===== config.mk =====
export PLATFORM = asap7
export DESIGN_NAME = mips_fetch_stage
export DESIGN_NICKNAME = d
export VERILOG_FILES = /design/src/rtl/mips_fetch_stage.sv
export SDC_FILE = /design/constraint.sdc
export NUM_CORES = 1
export LEC_CHECK = 0
export ABC_AREA = 0
export BUFFER_PORTS_ARGS = -buffer_cell BUFx2_ASAP7_75t_R
export CORE_MARGIN = 1
export CORE_UTILIZATION = 55
export CORNER = BC
export CTS_BUF_LIST = BUFx16f_ASAP7_75t_R
export DETAILED_ROUTE_END_ITERATION = 12
export GPL_TIMING_DRIVEN = 0
export HOLD_SLACK_MARGIN = 5.0
export PLACE_DENSITY = 0.81
export SETUP_SLACK_MARGIN = 2.0
export SYNTH_ARGS = -nofsm -noshare
export SYNTH_HDL_FRONTEND = slang
export SYNTH_SLANG_ARGS = --single-unit

===== constraint.sdc =====
# times in ps, capacitances in fF
create_clock -name clk -period 550 [get_ports clk]
set_input_delay 27.5 -clock clk [delete_from_list [all_inputs] [get_ports clk]]
set_output_delay 27.5 -clock clk [all_outputs]
set_load 10 [all_outputs]

===== src/rtl/mips_fetch_stage.sv =====
// Instruction-fetch stage: owns the PC, issues one-cycle-latency word reads and
// buffers returned instructions in a small queue that feeds decode via valid/ready.
module mips_fetch_stage #(
  parameter logic [31:0] RESET_PC = 32'h0000_0000,
  parameter int          DEPTH    = 2
) (
  input  logic        clk,
  input  logic        rst,
  output logic        imem_req_o,
  output logic [31:0] imem_addr_o,
  input  logic [31:0] imem_rdata_i,
  input  logic        redirect_i,
  input  logic [31:0] redirect_pc_i,
  output logic        if_valid_o,
  output logic [31:0] if_instr_o,
  output logic [31:0] if_pc_o,
  output logic [31:0] if_pc4_o,
  input  logic        id_ready_i
);

  localparam int PW = (DEPTH > 1) ? $clog2(DEPTH) : 1;
  localparam int CW = $clog2(DEPTH) + 1;
  localparam logic [CW:0] DEPTH_C = (CW + 1)'(DEPTH);

  logic [31:0]   fetch_pc;
  logic          inflight;
  logic [31:0]   inflight_pc;
  logic [CW-1:0] count;
  logic [PW-1:0] head;
  logic [PW-1:0] tail;
  logic [31:0]   q_instr [DEPTH];
  logic [31:0]   q_pc    [DEPTH];

  logic          pop;
  logic          push;
  logic          issue;
  logic [CW:0]   credit;
  logic          unused_redirect_lsbs;

  assign unused_redirect_lsbs = ^redirect_pc_i[1:0];

  // A redirect hides the head in the same cycle so no wrong-path transfer slips through.
  assign if_valid_o = !rst && !redirect_i && (count != '0);
  assign pop        = if_valid_o && id_ready_i;
  assign push       = inflight && !redirect_i && !rst;

  // Credit counts queued plus in-flight words, freeing the slot being popped this cycle.
  assign credit = {1'b0, count} + {{CW{1'b0}}, inflight} - {{CW{1'b0}}, pop};
  assign issue  = !rst && !redirect_i && (credit < DEPTH_C);

  assign imem_req_o  = issue;
  assign imem_addr_o = fetch_pc;

  assign if_instr_o = q_instr[head];
  assign if_pc_o    = q_pc[head];
  assign if_pc4_o   = q_pc[head] + 32'd4;

  always_ff @(posedge clk) begin
    if (rst) begin
      fetch_pc    <= RESET_PC;
      inflight    <= 1'b0;
      inflight_pc <= '0;
      count       <= '0;
      head        <= '0;
      tail        <= '0;
      for (int i = 0; i < DEPTH; i++) begin
        q_instr[i] <= '0;
        q_pc[i]    <= '0;
      end
    end else if (redirect_i) begin
      fetch_pc <= {redirect_pc_i[31:2], 2'b00};
      inflight <= 1'b0;
      count    <= '0;
      head     <= '0;
      tail     <= '0;
    end else begin
      if (push) begin
        q_instr[tail] <= imem_rdata_i;
        q_pc[tail]    <= inflight_pc;
        tail          <= tail + PW'(1);
      end
      if (pop) begin
        head <= head + PW'(1);
      end
      case ({push, pop})
        2'b10:   count <= count + CW'(1);
        2'b01:   count <= count - CW'(1);
        default: count <= count;
      endcase
      if (issue) begin
        fetch_pc    <= fetch_pc + 32'd4;
        inflight    <= 1'b1;
        inflight_pc <= fetch_pc;
      end else begin
        inflight <= 1'b0;
      end
    end
  end

endmodule

===== asap7_excerpts/config.mk =====
# Some lines of asap7/config.mk
# The design's config.mk overrides what is set with ?=.
export DONT_USE_CELLS          = *x1p*_ASAP7* *xp*_ASAP7*
export DONT_USE_CELLS          += SDF* ICG*
export PLACE_DENSITY ?= 0.60
export MIN_ROUTING_LAYER       ?= M2
export MIN_CLK_ROUTING_LAYER   ?= M4
export MAX_ROUTING_LAYER       ?= M7

===== asap7_excerpts/tech.lef =====
# Some lines of asap7/lef/asap7_tech_1x_201209.lef
LAYER M1
  TYPE ROUTING ;
  DIRECTION VERTICAL ;
  PITCH 0.036 ;
  WIDTH 0.018 ;
END M1
LAYER M2
  TYPE ROUTING ;
  DIRECTION HORIZONTAL ;
  WIDTH 0.018 ;
  PITCH 0.045 0.036 ;
END M2
LAYER M3
  TYPE ROUTING ;
  DIRECTION VERTICAL ;
  PITCH 0.036 ;
  WIDTH 0.018 ;
END M3
LAYER M4
  TYPE ROUTING ;
  DIRECTION HORIZONTAL ;
  PITCH 0.048 ;
  WIDTH 0.024 ;
END M4
LAYER M5
  TYPE ROUTING ;
  DIRECTION VERTICAL ;
  PITCH 0.048 ;
  WIDTH 0.024 ;
END M5
LAYER M6
  TYPE ROUTING ;
  DIRECTION HORIZONTAL ;
  PITCH 0.064 ;
  WIDTH 0.032 ;
END M6
LAYER M7
  TYPE ROUTING ;
  DIRECTION VERTICAL ;
  PITCH 0.064 ;
  WIDTH 0.032 ;
  TYPE ROUTING ;
  DIRECTION VERTICAL ;
END M7
# Some lines of asap7/lef/asap7sc7p5t_28_R_1x_220121a.lef
SITE asap7sc7p5t
  CLASS CORE ;
  SIZE 0.054 BY 0.270 ;
END asap7sc7p5t

===== asap7_excerpts/setRC.tcl =====
# Some lines of asap7/setRC.tcl
# kohm/um and fF/um, for estimates until the routed wires are extracted.
set_layer_rc -layer M2 -resistance 4.62311E-02 -capacitance 1.84542E-01
set_layer_rc -layer M3 -resistance 3.63251E-02 -capacitance 1.53955E-01
set_layer_rc -layer M4 -resistance 2.03083E-02 -capacitance 1.89434E-01
set_layer_rc -layer M5 -resistance 1.93005E-02 -capacitance 1.71593E-01
set_layer_rc -layer M6 -resistance 1.18619E-02 -capacitance 1.76146E-01
set_layer_rc -layer M7 -resistance 1.25311E-02 -capacitance 1.47030E-01
set_wire_rc -signal -resistance 3.23151E-02 -capacitance 1.73323E-01
set_wire_rc -clock -resistance 5.13971E-02 -capacitance 1.44549E-01

===== asap7_excerpts/cells.lib =====
/* Parts of the Liberty data used for synthesis and timing (excerpt, values as in the source). It
   holds, for a selection of cell families, the type with the most instances after synthesis of run
   1. Some cells of the worst setup path after synthesis of run 1 are included. Delay tables are
   given for some arcs of that path. Of an arc's conditions, only those that set its delay on the
   path are kept. Units and nominal conditions, the same in each file, are given once. Everything
   else is left out. */
/* asap7/lib/NLDM/asap7sc7p5t_AO_RVT_FF_nldm_211120.lib.gz */
library (asap7sc7p5t_AO_RVT_FF_nldm_211120) {
  delay_model : table_lookup;
  capacitive_load_unit (1,ff);
  leakage_power_unit : "1pW";
  time_unit : "1ps";
  voltage_unit : "1V";
  nom_temperature : 0;
  nom_voltage : 0.77;
  operating_conditions (PVT_0P77V_0C) {
    process : 1;
    temperature : 0;
    voltage : 0.77;
  }
  lu_table_template (delay_template_7x7_x1) {
    variable_1 : input_net_transition;
    variable_2 : total_output_net_capacitance;
  }
  cell (AO21x1_ASAP7_75t_R) {
    area : 0.08748;
    pin (Y) {
      direction : output;
      function : "(A1 * A2) + (B)";
      max_capacitance : 46.08;
      timing () {
        related_pin : "B";
        timing_sense : positive_unate;
        timing_type : combinational;
        when : "(!A1 * A2)";
        cell_fall (delay_template_7x7_x1) {
          index_1 ("5, 10, 20, 40, 80, 160, 320");
          index_2 ("0.72, 1.44, 2.88, 5.76, 11.52, 23.04, 46.08");
          values ( \
            "14.9859, 17.1689, 20.9613, 27.8794, 41.2786, 67.9014, 121.083", \
            "16.1007, 18.2854, 22.0666, 28.9953, 42.4014, 69.0261, 122.209", \
            "18.1893, 20.3957, 24.1997, 31.1317, 44.5267, 71.1549, 124.335", \
            "21.4145, 23.7052, 27.5874, 34.5734, 48.0512, 74.688, 127.859", \
            "26.231, 28.6314, 32.6428, 39.769, 53.2913, 80.0352, 133.199", \
            "33.7709, 36.3984, 40.5847, 47.8101, 61.3779, 88.0961, 141.433", \
            "45.2899, 48.1824, 52.787, 60.49, 74.245, 101.124, 154.347" \
          );
        }
      }
    }
    pin (A1) {
      direction : input;
      capacitance : 0.620008;
    }
    pin (A2) {
      direction : input;
      capacitance : 0.634173;
    }
    pin (B) {
      direction : input;
      capacitance : 0.634463;
    }
  }
}
/* asap7/lib/NLDM/asap7sc7p5t_INVBUF_RVT_FF_nldm_220122.lib.gz */
library (asap7sc7p5t_INVBUF_RVT_FF_nldm_211120) {
  cell (INVx1_ASAP7_75t_R) {
    area : 0.04374;
    leakage_power () {
      value : 32.6162;
    }
    pin (Y) {
      direction : output;
      function : "!A";
      max_capacitance : 46.08;
    }
    pin (A) {
      direction : input;
      capacitance : 0.683716;
    }
  }
}
/* asap7/lib/NLDM/asap7sc7p5t_OA_RVT_FF_nldm_211120.lib.gz */
library (asap7sc7p5t_OA_RVT_FF_nldm_211120) {
  cell (OA21x2_ASAP7_75t_R) {
    area : 0.10206;
    leakage_power () {
      value : 118.393;
    }
    pin (Y) {
      direction : output;
      function : "(A1 * B) + (A2 * B)";
      max_capacitance : 92.16;
    }
    pin (A1) {
      direction : input;
      capacitance : 0.618357;
    }
    pin (A2) {
      direction : input;
      capacitance : 0.64849;
    }
    pin (B) {
      direction : input;
      capacitance : 0.636321;
    }
  }
}
/* asap7/lib/NLDM/asap7sc7p5t_SIMPLE_RVT_FF_nldm_211120.lib.gz */
library (asap7sc7p5t_SIMPLE_RVT_FF_nldm_250407) {
  lu_table_template (delay_template_7x7) {
    variable_1 : input_net_transition;
    variable_2 : total_output_net_capacitance;
  }
  cell (OR3x1_ASAP7_75t_R) {
    area : 0.08748;
    cell_leakage_power : 72.8067;
    leakage_power () {
      value : 72.8067;
    }
    pin (Y) {
      direction : output;
      function : "(A) + (B) + (C)";
      max_capacitance : 46.08;
    }
    pin (A) {
      direction : input;
      capacitance : 0.653695;
    }
    pin (B) {
      direction : input;
      capacitance : 0.613187;
    }
    pin (C) {
      direction : input;
      capacitance : 0.646268;
    }
  }
  cell (OR3x2_ASAP7_75t_R) {
    area : 0.10206;
    pin (Y) {
      direction : output;
      function : "(A) + (B) + (C)";
      max_capacitance : 92.16;
      timing () {
        related_pin : "C";
        timing_sense : positive_unate;
        timing_type : combinational;
        cell_fall (delay_template_7x7) {
          index_1 ("5, 10, 20, 40, 80, 160, 320");
          index_2 ("1.44, 2.88, 5.76, 11.52, 23.04, 46.08, 92.16");
          values ( \
            "24.4282, 27.352, 32.0677, 39.999, 54.1627, 81.231, 134.858", \
            "25.3237, 28.2422, 32.9567, 40.8896, 55.0685, 82.1443, 135.765", \
            "27.023, 29.9376, 34.6591, 42.5824, 56.7753, 83.8553, 137.487", \
            "29.9781, 32.9546, 37.7433, 45.7129, 59.8987, 86.976, 140.602", \
            "34.5943, 37.6557, 42.5685, 50.7063, 65.0995, 92.2696, 145.905", \
            "42.199, 45.4343, 50.6399, 58.895, 73.4605, 100.756, 154.493", \
            "55.0278, 58.5305, 64.044, 72.8799, 87.8003, 115.302, 169.005" \
          );
        }
      }
    }
    pin (A) {
      direction : input;
      capacitance : 0.654571;
    }
    pin (B) {
      direction : input;
      capacitance : 0.613134;
    }
    pin (C) {
      direction : input;
      capacitance : 0.643408;
    }
  }
}
/* asap7/lib/NLDM/asap7sc7p5t_SEQ_RVT_FF_nldm_220123.lib */
library (asap7sc7p5t_SEQ_RVT_FF_nldm_220123) {
  cell (DFFHQNx1_ASAP7_75t_R) {
    area : 0.2916;
    leakage_power () {
      value : 150.698;
    }
    pin (QN) {
      direction : output;
      function : "IQN";
      max_capacitance : 46.08;
    }
    pin (CLK) {
      direction : input;
      capacitance : 0.52201;
    }
    pin (D) {
      direction : input;
      capacitance : 0.62135;
    }
    ff (IQN,IQNN) {
      clocked_on : "CLK";
      next_state : "!D";
    }
  }
}

Word-level counts from Yosys, hierarchy flattened
Memories as Yosys holds them, arrays and structs flattened. A register that Yosys moved wholly into a read port is not among the register bits.
Cells that the tools add are included.
Widths: inputs -> output; s select.
- register bits after elaboration: 69
- bits in writable memories: 128
- input bits: 68
- output and inout bits: 130
- logic and storage cells: 56
- memories: 2
- $add $sub $neg: 8
- order comparisons: 1
- equality and inequality tests: 2
- mux-type cells: 20
- bitwise operators: 1
- reduce and logical (&&, ||, !) cells: 15
- memory list (name ; depth ; width ; read ports ; clocked after Yosys merged registers in ; write ports ; line ; text):
    q_instr ; 2 ; 32 ; 1 ; 1 ; 2 ; 31 ; logic [31:0] q_instr [DEPTH];
    q_pc ; 2 ; 32 ; 1 ; 1 ; 2 ; 32 ; logic [31:0] q_pc [DEPTH];
- operators by type and width (operator ; count):
    $mux 32 ; 4
    $add 32x3->32 const B ; 2
    $reduce_or 32->1 ; 2
    $mux 1 ; 15
    $logic_and 1x1->1 ; 6
    $reduce_bool 2->1 ; 3
    $pmux 2 s2 ; 1
    $add 2x1->3 ; 1
    $lt 3x2->1 const B ; 1
    $sub 3x1->3 ; 1
    $add 1x1->1 const B ; 2
    $add 2x1->2 const B ; 1
    $eq 2x1->1 const B ; 1
    $eq 2x2->1 const B ; 1
    $logic_not 1->1 ; 2
    $reduce_and 2->1 ; 1
    $reduce_or 2->1 ; 1
    $sub 2x1->2 const B ; 1
    $not 1->1 ; 1

Logic depth before layout (Yosys ltp)
Gate-level depths: netlist of run 1.
- depth after elaboration: 9
- gate-level depth with buffers: 9
- mapped depth without buffers: 7

Worst setup path before layout of run 1
Ideal clock, no wire load.
- kind: flip-flop to output port
- start: register with a tool-made name
- end: output port if_pc4_o[29]
- data arrival time: 260.2 ps
- data required time: 522.5 ps
- path slack: 262.3 ps
- cell stages (with the launch flop): 10
- path buffers: 3
- cell sequence: DFFHQNx1 -> BUFx6f -> AND2x2 -> AO21x1 -> OR5x1 -> BUFx3 -> OR3x2 -> BUFx6f -> OR4x1 -> XNOR2x1
- RTL lines (element ; line ; text):
    to (decl) ; 17 ; output logic [31:0] if_pc4_o,

The excerpt's cells in the synthesized netlist of run 1
- cells by type (cell type ; count ; area of all instances (µm²)):
    DFFHQNx1 ; 190 ; 55.404
    OA21x2 ; 122 ; 12.451
    OR3x1 ; 108 ; 9.448
    INVx1 ; 96 ; 4.199
    AO21x1 ; 76 ; 6.648
    OR3x2 ; 2 ; 0.204
    other types (27) ; 489 ; 50.345
    total ; 1083 ; 138.700

Slew, load and delay along the worst setup path after synthesis of run 1
Ideal clock, no wire load.
- kind: flip-flop to output port
- clock arrival at the launching flip-flop: 0.0 ps
- arc by arc (cell type ; timing arc ; edge in and out ; input slew (ps) ; fanout ; load capacitance (fF) ; arc delay (ps)):
    DFFHQNx1 ; CLK to QN ; rise to fall ; 0.0 ; 6 ; 5.17 ; 47.1
    BUFx6f ; A to Y ; fall to fall ; 35.4 ; 10 ; 6.15 ; 21.8
    AND2x2 ; B to Y ; fall to fall ; 9.7 ; 1 ; 0.63 ; 14.2
    AO21x1 ; B to Y ; fall to fall ; 5.5 ; 2 ; 1.21 ; 16.6
    OR5x1 ; B to Y ; fall to fall ; 9.6 ; 1 ; 0.69 ; 28.4
    BUFx3 ; A to Y ; fall to fall ; 11.2 ; 6 ; 5.32 ; 18.1
    OR3x2 ; C to Y ; fall to fall ; 12.1 ; 6 ; 4.51 ; 31.3
    BUFx6f ; A to Y ; fall to fall ; 18.1 ; 10 ; 7.17 ; 18.2
    OR4x1 ; A to Y ; fall to fall ; 9.8 ; 2 ; 2.33 ; 28.5
    XNOR2x1 ; B to Y ; fall to fall ; 18.0 ; 1 ; 10.00 ; 36.3
- data arrival time: 260.2 ps
- data required time: 522.5 ps
- path slack: 262.3 ps

==> metrics.md, run 1 <==
| Metric | Value |
|---|---|
| Clock skew | 6.90 ps |
| Rel. slew slack | 82.7% |
| Post-synth ARST share | 0% |
| Synth unique cells | 33 |
| Register area share after synthesis | 39.9% |
| Int Pwr | 0.000960 W |
| Area leader, netlist | DFFHQNx1 |
| Sw power | 0.000383 W |
| Top-count cell post-synth | DFFHQNx1 |
| Post_cts resized | 0 |
| CP Data Arrival Time | 338 ps |
| DR vias/cell | 7.40 |
| Pwr Total | 0.00134 W |
| Combinational share of power | 15.5% |
| Syn Inst Count | 1083 |
| Yosys warning total | 1 |
| Iteration count of the initial detailed-routing pass | 4 |
| Num CTS Buffers | 17 |
| Initial Utilization | 56.0% |
| Most frequent cells after synthesis | DFFHQNx1, OA21x2, OR3x1, OAI21x1, INVx1 |
| CP endpoint kind | output port |
| Count of final hold-check violations | 0 |
| Achievable Freq | 2730 MHz |
| Post-Synthesis Cell Area | 139 um2 |
| Core Rows | 58 |
| Post-layout instance area | 168 um2 |
| CORE AREA | 248 um2 |
| Setup bufs post-CTS | 0 |
| CTS H-tree lvls | 4 |
| Clock transition at the registers of the reported paths | 11 ps |
| CTS Buffer Depth | 2 |
| RSZ-0062 raised after global routing | no |
| M3 Usage GRT | 24.7% |
| Routed WL | 3230 um |
| Vias | 11000 |
| Pwr Density | 7970 nW/um2 |
| Syn avg cell area | 0.128 um2 |
| Crit Path Category | flip-flop to output port |
| Area Growth Syn to Fin | 21.5% |
| Part of the power in registers | 42.3% |
| Worst Tran Pin Value | 55.4 ps |
| DIE HEIGHT | 17.9 um |
| CTS Sinks | 190 |
| Global route hottest layer | M2 |
| Worst slack at placement | 236 ps |
| Setup-failing EPs final | 0 |
| Largest net degree at the start of global routing | 18 |
| Total Die Area | 320 um2 |
| Worst setup margin | 184 ps |
| Period minus WS final | 366 ps |
| Number of antenna repair diodes | 0 |
| M3 WL post-DR | 1590 um |
| Clock share of power | 42.2% |
| Final core utilization | 68.0% |
| DRT antenna net count | 0 |
| Post-route clock period utilization | 66.5% |
| DIE WIDTH | 17.9 um |
| GR Util M4 | 2.61% |
| Avg WL per Cell | 2.17 um |
| Hold_buf cts | 68 |
| Share of cells above drive strength 1 | 44.9% |
| LEAKAGE | 113 nW |
| GR Overflow Total | 0 |
| Setup TNS Final | 0 ps |
| CP Data Required Time | 523 ps |
| Dpl cell area | 156 um2 |
| Net Sw Frac | 28.5% |
| First-pass GRT wire length | 5020 um |
| I/O pin count | 198 |
| Min-Delay Path Class | input port to flip-flop |
| Crit start category | flip-flop |
| CTS tree | done |
| First DRT Iteration DRCs | 262 |
| Worst-skew pair later-pin latency | 49 ps |
| Wl on M2 | 1210 um |
| Flops & latches, synth | 190 |
| Yosys top cell area share | 39.9% |
| Most common flop cell mapped by yosys | DFFHQNx1 |
| GR Layer Usage M2 | 27.8% |
| Outcome | completed |
| Layout Nets | 1431 |
| Main area contributors after synthesis | DFFHQNx1, OA21x2, OAI21x1, OR3x1, AO21x1 |
| Count of max-cap constraint violations | 0 |
| Post-DP HPWL | 2420 um |
| Root Driver | BUFx16f |
| Gpl congestion | 0.599 |
| Post-route DRC | 0 |
| Vias in the first global route | 10100 |
| Final Max Slew Viols | 0 |
| GRT Resource Usage Total | 12.0% |
| Peak fanout along the critical path | 10 |
| WL M4 | 316 um |
| VDD IR max | 4.27 mV |
| # port buffers | 188 |
[placed cells by master (no fill, tap or decap), drive strengths merged, types with 6 or more instances in the layout]
master and instances:
AOI21 22, NAND2 65, OR4 17, AND2 41, AND3 16, BUF 367, NOR2 18, INV 109
OR3 110, OA21 122, TIELO 6, AO21 76, OAI21 99, AO32 12, DFFHQN 190, XNOR2 29
AO22 8, OA211 29, OR2 18
[layout make-up]
class | instances | area (um2)
multi-input combinational | 703 | 71.9
tap | 116 | 3.38
fill | 1269 | 79.3
buffer | 92 | 7.06
timing repair buffer | 256 | 18.7
inverter | 97 | 4.26
clock buffer | 19 | 6.09
clock inverter | 13 | 1.40
sequential | 190 | 55.4
tie | 6 | 0.262
[registers in the layout (all words and copies together) (netlist names), named ones only]
signal,cells
tail,1
q_pc,60
q_instr,64
head,1
inflight_pc,30
imem_addr_o,30
inflight,1
count,2
[logic make-up after synthesis]
group	Yosys count	synth area share, %
compound gates	378	29.2
xor+xnor	32	3.76
buf+inv	189	8.16
flops	190	39.9
other cells	1	0.0315
simple gates	293	18.9
[power groups by stage]
| stage | clock [W] | combinational [W] | sequential [W] |
|---|---|---|---|
| 2_1_floorplan | 0 | 0.000154 | 0.000580 |
| 4_1_cts | 0.000566 | 0.000207 | 0.000568 |
| 3_3_place_gp | 0 | 0.000196 | 0.000583 |
| 5_1_grt | 0.000582 | 0.000214 | 0.000569 |
| 6_report | 0.000566 | 0.000208 | 0.000568 |
| 3_5_place_dp | 0 | 0.000196 | 0.000583 |
[metrics by stage]
stage / hold slack, ps / std cells
5_1_grt: 5.24 / 1492
4_1_cts: 5.00 / 1492
6_report: 5.67 / 1492
2_1_floorplan: 29.8 / 1088
3_3_place_gp: 40.1 / 1392
3_5_place_dp: 40.2 / 1392
[metal layers]
metal | vias to the layer above | share of wire, %
M7 | - | 0
M6 | 0 | 0
M5 | 0 | 3.5
M4 | 152 | 9.8
M3 | 725 | 49
M2 | 5914 | 37
M1 | 4249 | -
[worst max-delay path, stage by stage, from the launching register on]
cell      delay [ps]
DFFHQNx1          55
INVx2             13
BUFx3             22
AO21x1            24
OR5x1             28
BUFx3             18
OR3x2             33
BUFx6f            19
OR4x1             30
XNOR2x1           17
BUFx2             26
[worst paths after layout]
path,start,slack (ps),end,depth (start not counted)
max reg2reg,imem_addr_o[3]$_SDFFE_PP0P_,284,imem_addr_o[31]$_SDFFE_PP0P_,8
min reg2reg,inflight_pc[23]$_SDFFE_PP0P_,36,q_pc[1][23]$_SDFFCE_PN0P_,1
max,flip-flop,184,if_pc4_o[29],10
min,redirect_pc_i[4],6,imem_addr_o[4]$_SDFFE_PP0P_,3
(Power assumes the default switching activity.)
==> run 2, diff against run 1 <==
==> constraint.sdc (replaced) <==
# times in ps, capacitances in fF
create_clock -name clk -period 365 [get_ports clk]
set_input_delay 18.25 -clock clk [delete_from_list [all_inputs] [get_ports clk]]
set_output_delay 18.25 -clock clk [all_outputs]
set_load 10 [all_outputs]
==> metrics.md, run 2 (same netlist as run 1, synthesis figures left out) <==
| Metric | Value |
|---|---|
| Outcome | completed |
| Largest net degree at the start of global routing | 18 (unchanged) |
| # port buffers | 188 (unchanged) |
| First-pass GRT wire length | 5090 um (+1.3%) |
| Crit path buffers/inverters | 7 (+2) |
| Register area | 55.4 um2 (about the same) |
| WL M4 | 342 um (+8.2%) |
| CP Data Required Time | 347 ps (-176 ps) |
| Initial Utilization | 56.0% (unchanged) |
| Vias in the first global route | 10300 (+2.8%) |
| Registers with the most flip-flops | q_instr: 64 flops, q_pc: 60 flops |
| Setup-failing EPs final | 0 (unchanged) |
| CP Cell Sequence | BUFx6f > BUFx2 > BUFx2 > BUFx2 > BUFx2 > BUFx2 > NAND2x1 > OA21x2 > BUFx2 |
| Core Rows | 58 (unchanged) |
| Pwr Density | 11900 nW/um2 (+49%) |
| GR Overflow Total | 0 (unchanged) |
| Post-route DRC | 0 (unchanged) |
| Clock skew | 7.36 ps (+0.460 ps) |
| First DRT Iteration DRCs | 277 (+5.7%) |
| Peak fanout along the critical path | 10 (unchanged) |
| Setup TNS Final | 0 ps (unchanged) |
| Family with the most delay on the worst path | buffers and inverters |
| Num CTS Buffers | 17 (unchanged) |
| LEAKAGE | 115 nW (+1.4%) |
| Worst setup margin | 11.6 ps (-173 ps) |
| Commonest non-fill, non-tap cell in the layout | BUFx2 |
| Post-DP HPWL | 2420 um (unchanged) |
| DIE HEIGHT | 17.9 um (unchanged) |
| DIE WIDTH | 17.9 um (unchanged) |
| GRT Resource Usage Total | 12.1% (+0.12 points) |
| Crit Path Category | flip-flop to output port |
| VDD IR max | 6.46 mV (+51%) |
| Gpl congestion | 0.599 (unchanged) |
| Share of cells above drive strength 1 | 46.4% (+1.5 points) |
| Number of antenna repair diodes | 0 (unchanged) |
| DRT antenna net count | 0 (unchanged) |
| Routed WL | 3240 um (+0.40%) |
| M3 WL post-DR | 1580 um (-0.94%) |
| Avg WL per Cell | 2.12 um (-2.0%) |
| Wl on M2 | 1200 um (-1.2%) |
| Area Growth Syn to Fin | 23.4% |
| Post-layout instance area | 171 um2 (+1.6%) |
| CP max stage cell | DFFHQNx2 |
| CORE AREA | 248 um2 (unchanged) |
| Min-Delay Path Class | input port to flip-flop |
| Area used by multi-input combinational logic | 71.9 um2 (unchanged) |
| CTS Buffer Depth | 2 (unchanged) |
| Layout Nets | 1467 (+2.5%) |
| Post-route clock period utilization | 96.8% |
| CTS tree | done |
| Achievable Freq | 2830 MHz |
| Worst-skew pair later-pin latency | 50 ps (about the same) |
| Clock transition at the registers of the reported paths | 14 ps (+4 ps) |
| Setup bufs post-CTS | 0 (unchanged) |
| CP Data Arrival Time | 335 ps (-3 ps) |
| I/O pin count | 198 (unchanged) |
| Slowest stage delay, CP | 53 ps (-2 ps) |
| DR vias/cell | 7.32 (-1.1%) |
| Commonest cells after routing, fill and taps aside | BUFx2, DFFHQNx1, OA21x2 |
| Crit start category | flip-flop |
| CTS Sinks | 190 (unchanged) |
| Final Max Slew Viols | 0 (unchanged) |
| Root Driver | BUFx16f |
| Most frequent CP cell | BUFx2 |
| RSZ-0062 raised after global routing | no |
| Iteration count of the initial detailed-routing pass | 4 (unchanged) |
| Worst slack at placement | 60.0 ps (-176 ps) |
| Vias | 11200 (+1.3%) |
| Number of fill cells in the layout | 1244 (-2.0%) |
| Dpl cell area | 156 um2 (unchanged) |
| Top reg by flops | q_instr |
| Count of max-cap constraint violations | 0 (unchanged) |
| Total Die Area | 320 um2 (unchanged) |
| Period minus WS final | 353 ps |
| Count of final hold-check violations | 0 (unchanged) |
| Worst Tran Pin Value | 56.4 ps (+0.964 ps) |
| Rel. slew slack | 82.4% (-0.30 points) |
| Max FFs per register | 64 (unchanged) |
| CTS H-tree lvls | 4 (unchanged) |
| CP endpoint kind | output port |
## run 2: changes by cell type in the layout (fill, tap and decap cells not counted)
cell and delta:
BUFx2 +36, DFFHQNx2 +1, DFFHQNx1 -1
## run 2: per-stage QoR
stage | total power (W) | utilization (%) | hold slack [ps] | cells
global placement | 0.00117 | 63.0 | 34.4 | 1392
floorplan | 0.00111 | - | 20.6 | 1088
CTS | 0.00203 | 69.0 | 5.01 | 1527
detailed placement | 0.00117 | 63.0 | 34.5 | 1392
finish | 0.00203 | 69.1 | 5.72 | 1528
global route | 0.00207 | 69.1 | 5.18 | 1528
## run 2: power breakdown
group | internal, W | total (W) | leakage, nW | switching [W]
clock network | 0.000500 | 0.000854 | 7.15 | 0.000355
logic | 0.000130 | 0.000322 | 76.6 | 0.000191
registers | 0.000823 | 0.000856 | 31.1 | 0.0000326
## run 2: layout make-up
cell class	instances	area share (%)
plain buffers	92	4.12
clock buffers	19	3.56
clock inverters	13	0.818
inverters	97	2.49
multi-input cells	703	42.0
flip-flops and latches	190	32.4
well taps	116	1.98
tie cells	6	0.153
repair buffers	292	12.4
## run 2: worst paths after layout
check | start | end | slack, ps | cells past startpoint
worst max-delay path | flip-flop | if_instr_o[21] | 12 | 9
worst min-delay path | redirect_pc_i[23] | imem_addr_o[23]$_SDFFE_PP0P_ | 6 | 4
worst max register to register | imem_addr_o[3]$_SDFFE_PP0P_ | imem_addr_o[31]$_SDFFE_PP0P_ | 98 | 8
worst min register to register | inflight_pc[23]$_SDFFE_PP0P_ | q_pc[1][23]$_SDFFCE_PN0P_ | 35 | 1
## run 2: worst reg2reg max path, stage by stage (launching register included)
cell and delay [ps]:
DFFHQNx1 53, OR5x1 36, BUFx3 19, OR4x1 31, BUFx6f 17, OR4x1 38
OR3x1 31, OA21x2 21, AOI21x1 9
## run 2: repair_timing
item / 4_1_cts / 5_1_grt
setup endpoints to repair: 0 / 28
gates resized for setup: 0 / 1
endpoints found under the hold margin: 93 / 1
hold buffers: 103 / 1
## run 2: layer usage
metal  vias up  part of all wire [%]  track usage (%)
M6           0                     0                0
M7           -                     0                0
M3         759                    49             24.7
M5           0                   3.9             3.47
M1        4321                     -                -
M4         157                    11             2.91
M2        5942                    37             28.0
==> run 3, diff against run 2 <==
--- a/config.mk
+++ b/config.mk
@@ -5,7 +5,7 @@
 export SDC_FILE = /design/constraint.sdc
 export NUM_CORES = 1
 export LEC_CHECK = 0
-export ABC_AREA = 0
+export ABC_AREA = 1
 export BUFFER_PORTS_ARGS = -buffer_cell BUFx2_ASAP7_75t_R
 export CORE_MARGIN = 1
 export CORE_UTILIZATION = 55
@@ -14,8 +14,9 @@
 export DETAILED_ROUTE_END_ITERATION = 12
 export GPL_TIMING_DRIVEN = 0
 export HOLD_SLACK_MARGIN = 5.0
-export PLACE_DENSITY = 0.81
+export PLACE_DENSITY = 0.79
 export SETUP_SLACK_MARGIN = 2.0
+export SLEW_MARGIN = 20
 export SYNTH_ARGS = -nofsm -noshare
 export SYNTH_HDL_FRONTEND = slang
 export SYNTH_SLANG_ARGS = --single-unit
==> metrics.md, run 3 <==
| Metric | Value |
|---|---|
| Outcome | completed |
| CORE AREA | 273 um2 (+10%) |
| Rel. slew slack | 74.0% (-8.4 points) |
| Commonest non-fill, non-tap cell in the layout | BUFx2 |
| RSZ-0062 raised after global routing | no |
| Yosys top cell area share | 36.5% (-3.5 points) |
| Post-synth ARST share | 0% (unchanged) |
| Setup bufs post-CTS | 0 (unchanged) |
| Layout Cells excl Fill | 1687 (+10%) |
| Main area contributors after synthesis | DFFHQNx1, NOR2x1, AO32x1, INVx1, NAND2x1 |
| CP Data Arrival Time | 304 ps (-31 ps) |
| CP Data Required Time | 347 ps (about the same) |
| Routed WL | 3290 um (+1.5%) |
| Setup TNS Final | 0 ps (unchanged) |
| First DRT Iteration DRCs | 233 (-16%) |
| Post-route DRC | 0 (unchanged) |
| Clock skew | 5.30 ps (-2.05 ps) |
| Count of final hold-check violations | 0 (unchanged) |
| Period minus WS final | 322 ps (-31.1 ps) |
| VDD IR max | 7.24 mV (+12%) |
| Vias | 11600 (+3.4%) |
| Area used by multi-input combinational logic | 78.1 um2 (+8.6%) |
| Register area share after synthesis | 36.5% (-3.5 points) |
| Register area | 55.4 um2 (about the same) |
| Post-Synthesis Cell Area | 152 um2 (+9.5%) |
| Peak fanout along the critical path | 10 (unchanged) |
| Worst Tran Pin Value | 83.2 ps (+26.8 ps) |
| First-pass GRT wire length | 5270 um (+3.5%) |
| Iteration count of the initial detailed-routing pass | 4 (unchanged) |
| Max FFs per register | 64 (unchanged) |
| CTS Buffer Depth | 2 (unchanged) |
| Number of antenna repair diodes | 0 (unchanged) |
| Most common flop cell mapped by yosys | DFFHQNx1 |
| Worst-skew pair later-pin latency | 49 ps (about the same) |
| CTS H-tree lvls | 4 (unchanged) |
| Pwr Total | 0.00201 W (-0.97%) |
| Clock transition at the registers of the reported paths | 12 ps (-2 ps) |
| I/O pin count | 198 (unchanged) |
| Core Rows | 61 (+5.2%) |
| Achievable Freq | 3100 MHz (+9.7%) |
| Count of max-cap constraint violations | 0 (unchanged) |
| Area Growth Syn to Fin | 23.1% |
| Crit start category | flip-flop |
| DR vias/cell | 6.85 (-6.3%) |
| Yosys warning total | 1 (unchanged) |
| CTS tree | done |
| Synth unique cells | 30 (-9.1%) |
| Post-route clock period utilization | 88.3% (-8.5 points) |
| Top-count cell post-synth | INVx1 |
| Min-Delay Path Class | input port to flip-flop |
| Worst reg2reg setup slack | 131 ps (+34 ps) |
| Hold_buf cts | 106 (+2.9%) |
| Flops & latches, synth | 190 (unchanged) |
| CP endpoint kind | output port |
| Num CTS Buffers | 17 (unchanged) |
| Area leader, netlist | DFFHQNx1 |
| DRT antenna net count | 0 (unchanged) |
| Root Driver | BUFx16f |
| GRT Resource Usage Total | 11.6% (-0.51 points) |
| Syn Inst Count | 1233 (+14%) |
| Vias in the first global route | 10900 (+5.3%) |
| GR Overflow Total | 0 (unchanged) |
| Setup-failing EPs final | 0 (unchanged) |
| Dpl cells | 1547 (+11%) |
| Syn avg cell area | 0.123 um2 (-3.8%) |
| Gpl congestion | 0.546 (-9.0%) |
| Post_cts resized | 0 (unchanged) |
| Layout Nets | 1620 (+10%) |
| # port buffers | 187 (-0.53%) |
| CTS Sinks | 190 (unchanged) |
| Total Die Area | 347 um2 (+8.4%) |
| Top reg by flops | q_instr |
| DIE WIDTH | 18.6 um (+4.1%) |
| Avg WL per Cell | 1.95 um (-8.1%) |
| Final core utilization | 68.5% (-0.58 points) |
| Initial Utilization | 55.6% (-0.37 points) |
| LEAKAGE | 117 nW (+1.5%) |
| Pwr Density | 10800 nW/um2 (-9.4%) |
| Most frequent cells after synthesis | INVx1, DFFHQNx1, NOR2x1, AO32x1, NAND2x1 |
| Largest net degree at the start of global routing | 22 (+4) |
| Commonest cells after routing, fill and taps aside | BUFx2, INVx1, DFFHQNx1 |
| DIE HEIGHT | 18.6 um (+4.1%) |
| Registers with the most flip-flops | q_instr: 64 flops, q_pc: 60 flops |
| Crit Path Category | flip-flop to output port |
| Post-DP HPWL | 2450 um (+1.2%) |
| Number of fill cells in the layout | 1385 (+11%) |
| Final Max Slew Viols | 0 (unchanged) |
| Share of cells above drive strength 1 | 36.7% (-9.7 points) |
-- run 3: cell count changes after synthesis, moves of 91 or more --
cell	previous run	this run
AO32x1	12	124
INVx1	96	207
OR3x1	108	0
OA21x2	122	3
NOR2x1	18	169
OAI21x1	99	8
-- run 3: critical path, cell delays in order, from the launching register on --
cell and delay (ps):
DFFHQNx1 39, BUFx6f 18, BUFx12f 17, BUFx12f 15
NOR2x1 9, AO21x1 19, BUFx6f 15, NAND2x1 16
NOR2x2 15, AND2x2 18, NAND2x1 9, NOR2x1 9
XOR2x2 24, BUFx2 25
-- run 3: area by class of cell --
| cell class | count | area share (%) |
|---|---|---|
| clock inverter | 15 | 2.35 |
| sequential | 190 | 29.6 |
| clock buffer | 17 | 2.92 |
| tap | 122 | 1.90 |
| tie | 6 | 0.140 |
| timing repair buffer | 295 | 11.5 |
| multi-input combinational | 726 | 41.8 |
| inverter | 211 | 4.98 |
| buffer | 105 | 4.80 |
-- run 3: cell families (layout without fill, tap and decap cells) --
kind of cell / count (synthesis) / in the layout / synth area share, %
AOI/OAI and AO/OA: 308 / 308 / 23.3
DFF: 190 / 190 / 36.5
buffers and inverters: 316 / 643 / 12.0
other: 1 / 6 / 0.0288
and+or+nand+nor: 377 / 377 / 23.8
xor gates and xnor gates: 41 / 41 / 4.34
-- run 3: per-layer routing --
metal	global-route usage (%)	wire (um)
M2	26.9	1210
M5	2.53	95
M6	0	0
M7	0	0
M3	23.8	1610
M4	3.34	378
-- run 3: power breakdown --
group | switching, W | leakage [nW] | internal (W)
combinational | 0.000184 | 78.0 | 0.000108
sequential | 0.0000182 | 31.2 | 0.000818
clock | 0.000408 | 7.46 | 0.000476
total | 0.000611 | 117 | 0.00140
-- run 3: path summary, 6_finish.rpt --
kind,from,end,cells after the start
setup / recovery,flip-flop,if_pc4_o[31],13
hold / removal,rst,inflight$_SDFF_PP0_,4
setup reg to reg,imem_addr_o[2]$_SDFFE_PP0P_,imem_addr_o[21]$_SDFFE_PP0P_,9
hold reg to reg,inflight_pc[10]$_SDFFE_PP0P_,inflight_pc[10]$_SDFFE_PP0P_,1
-- run 3: per-stage QoR --
step	hold slack, ps	instance area (um2)	setup slack [ps]
after floorplan	24.3	152	99.8
after global placement	37.0	169	96.4
after detailed placement	37.2	169	96.1
after CTS	5.07	187	41.2
after global routing	6.68	187	32.4
final	7.86	187	42.8
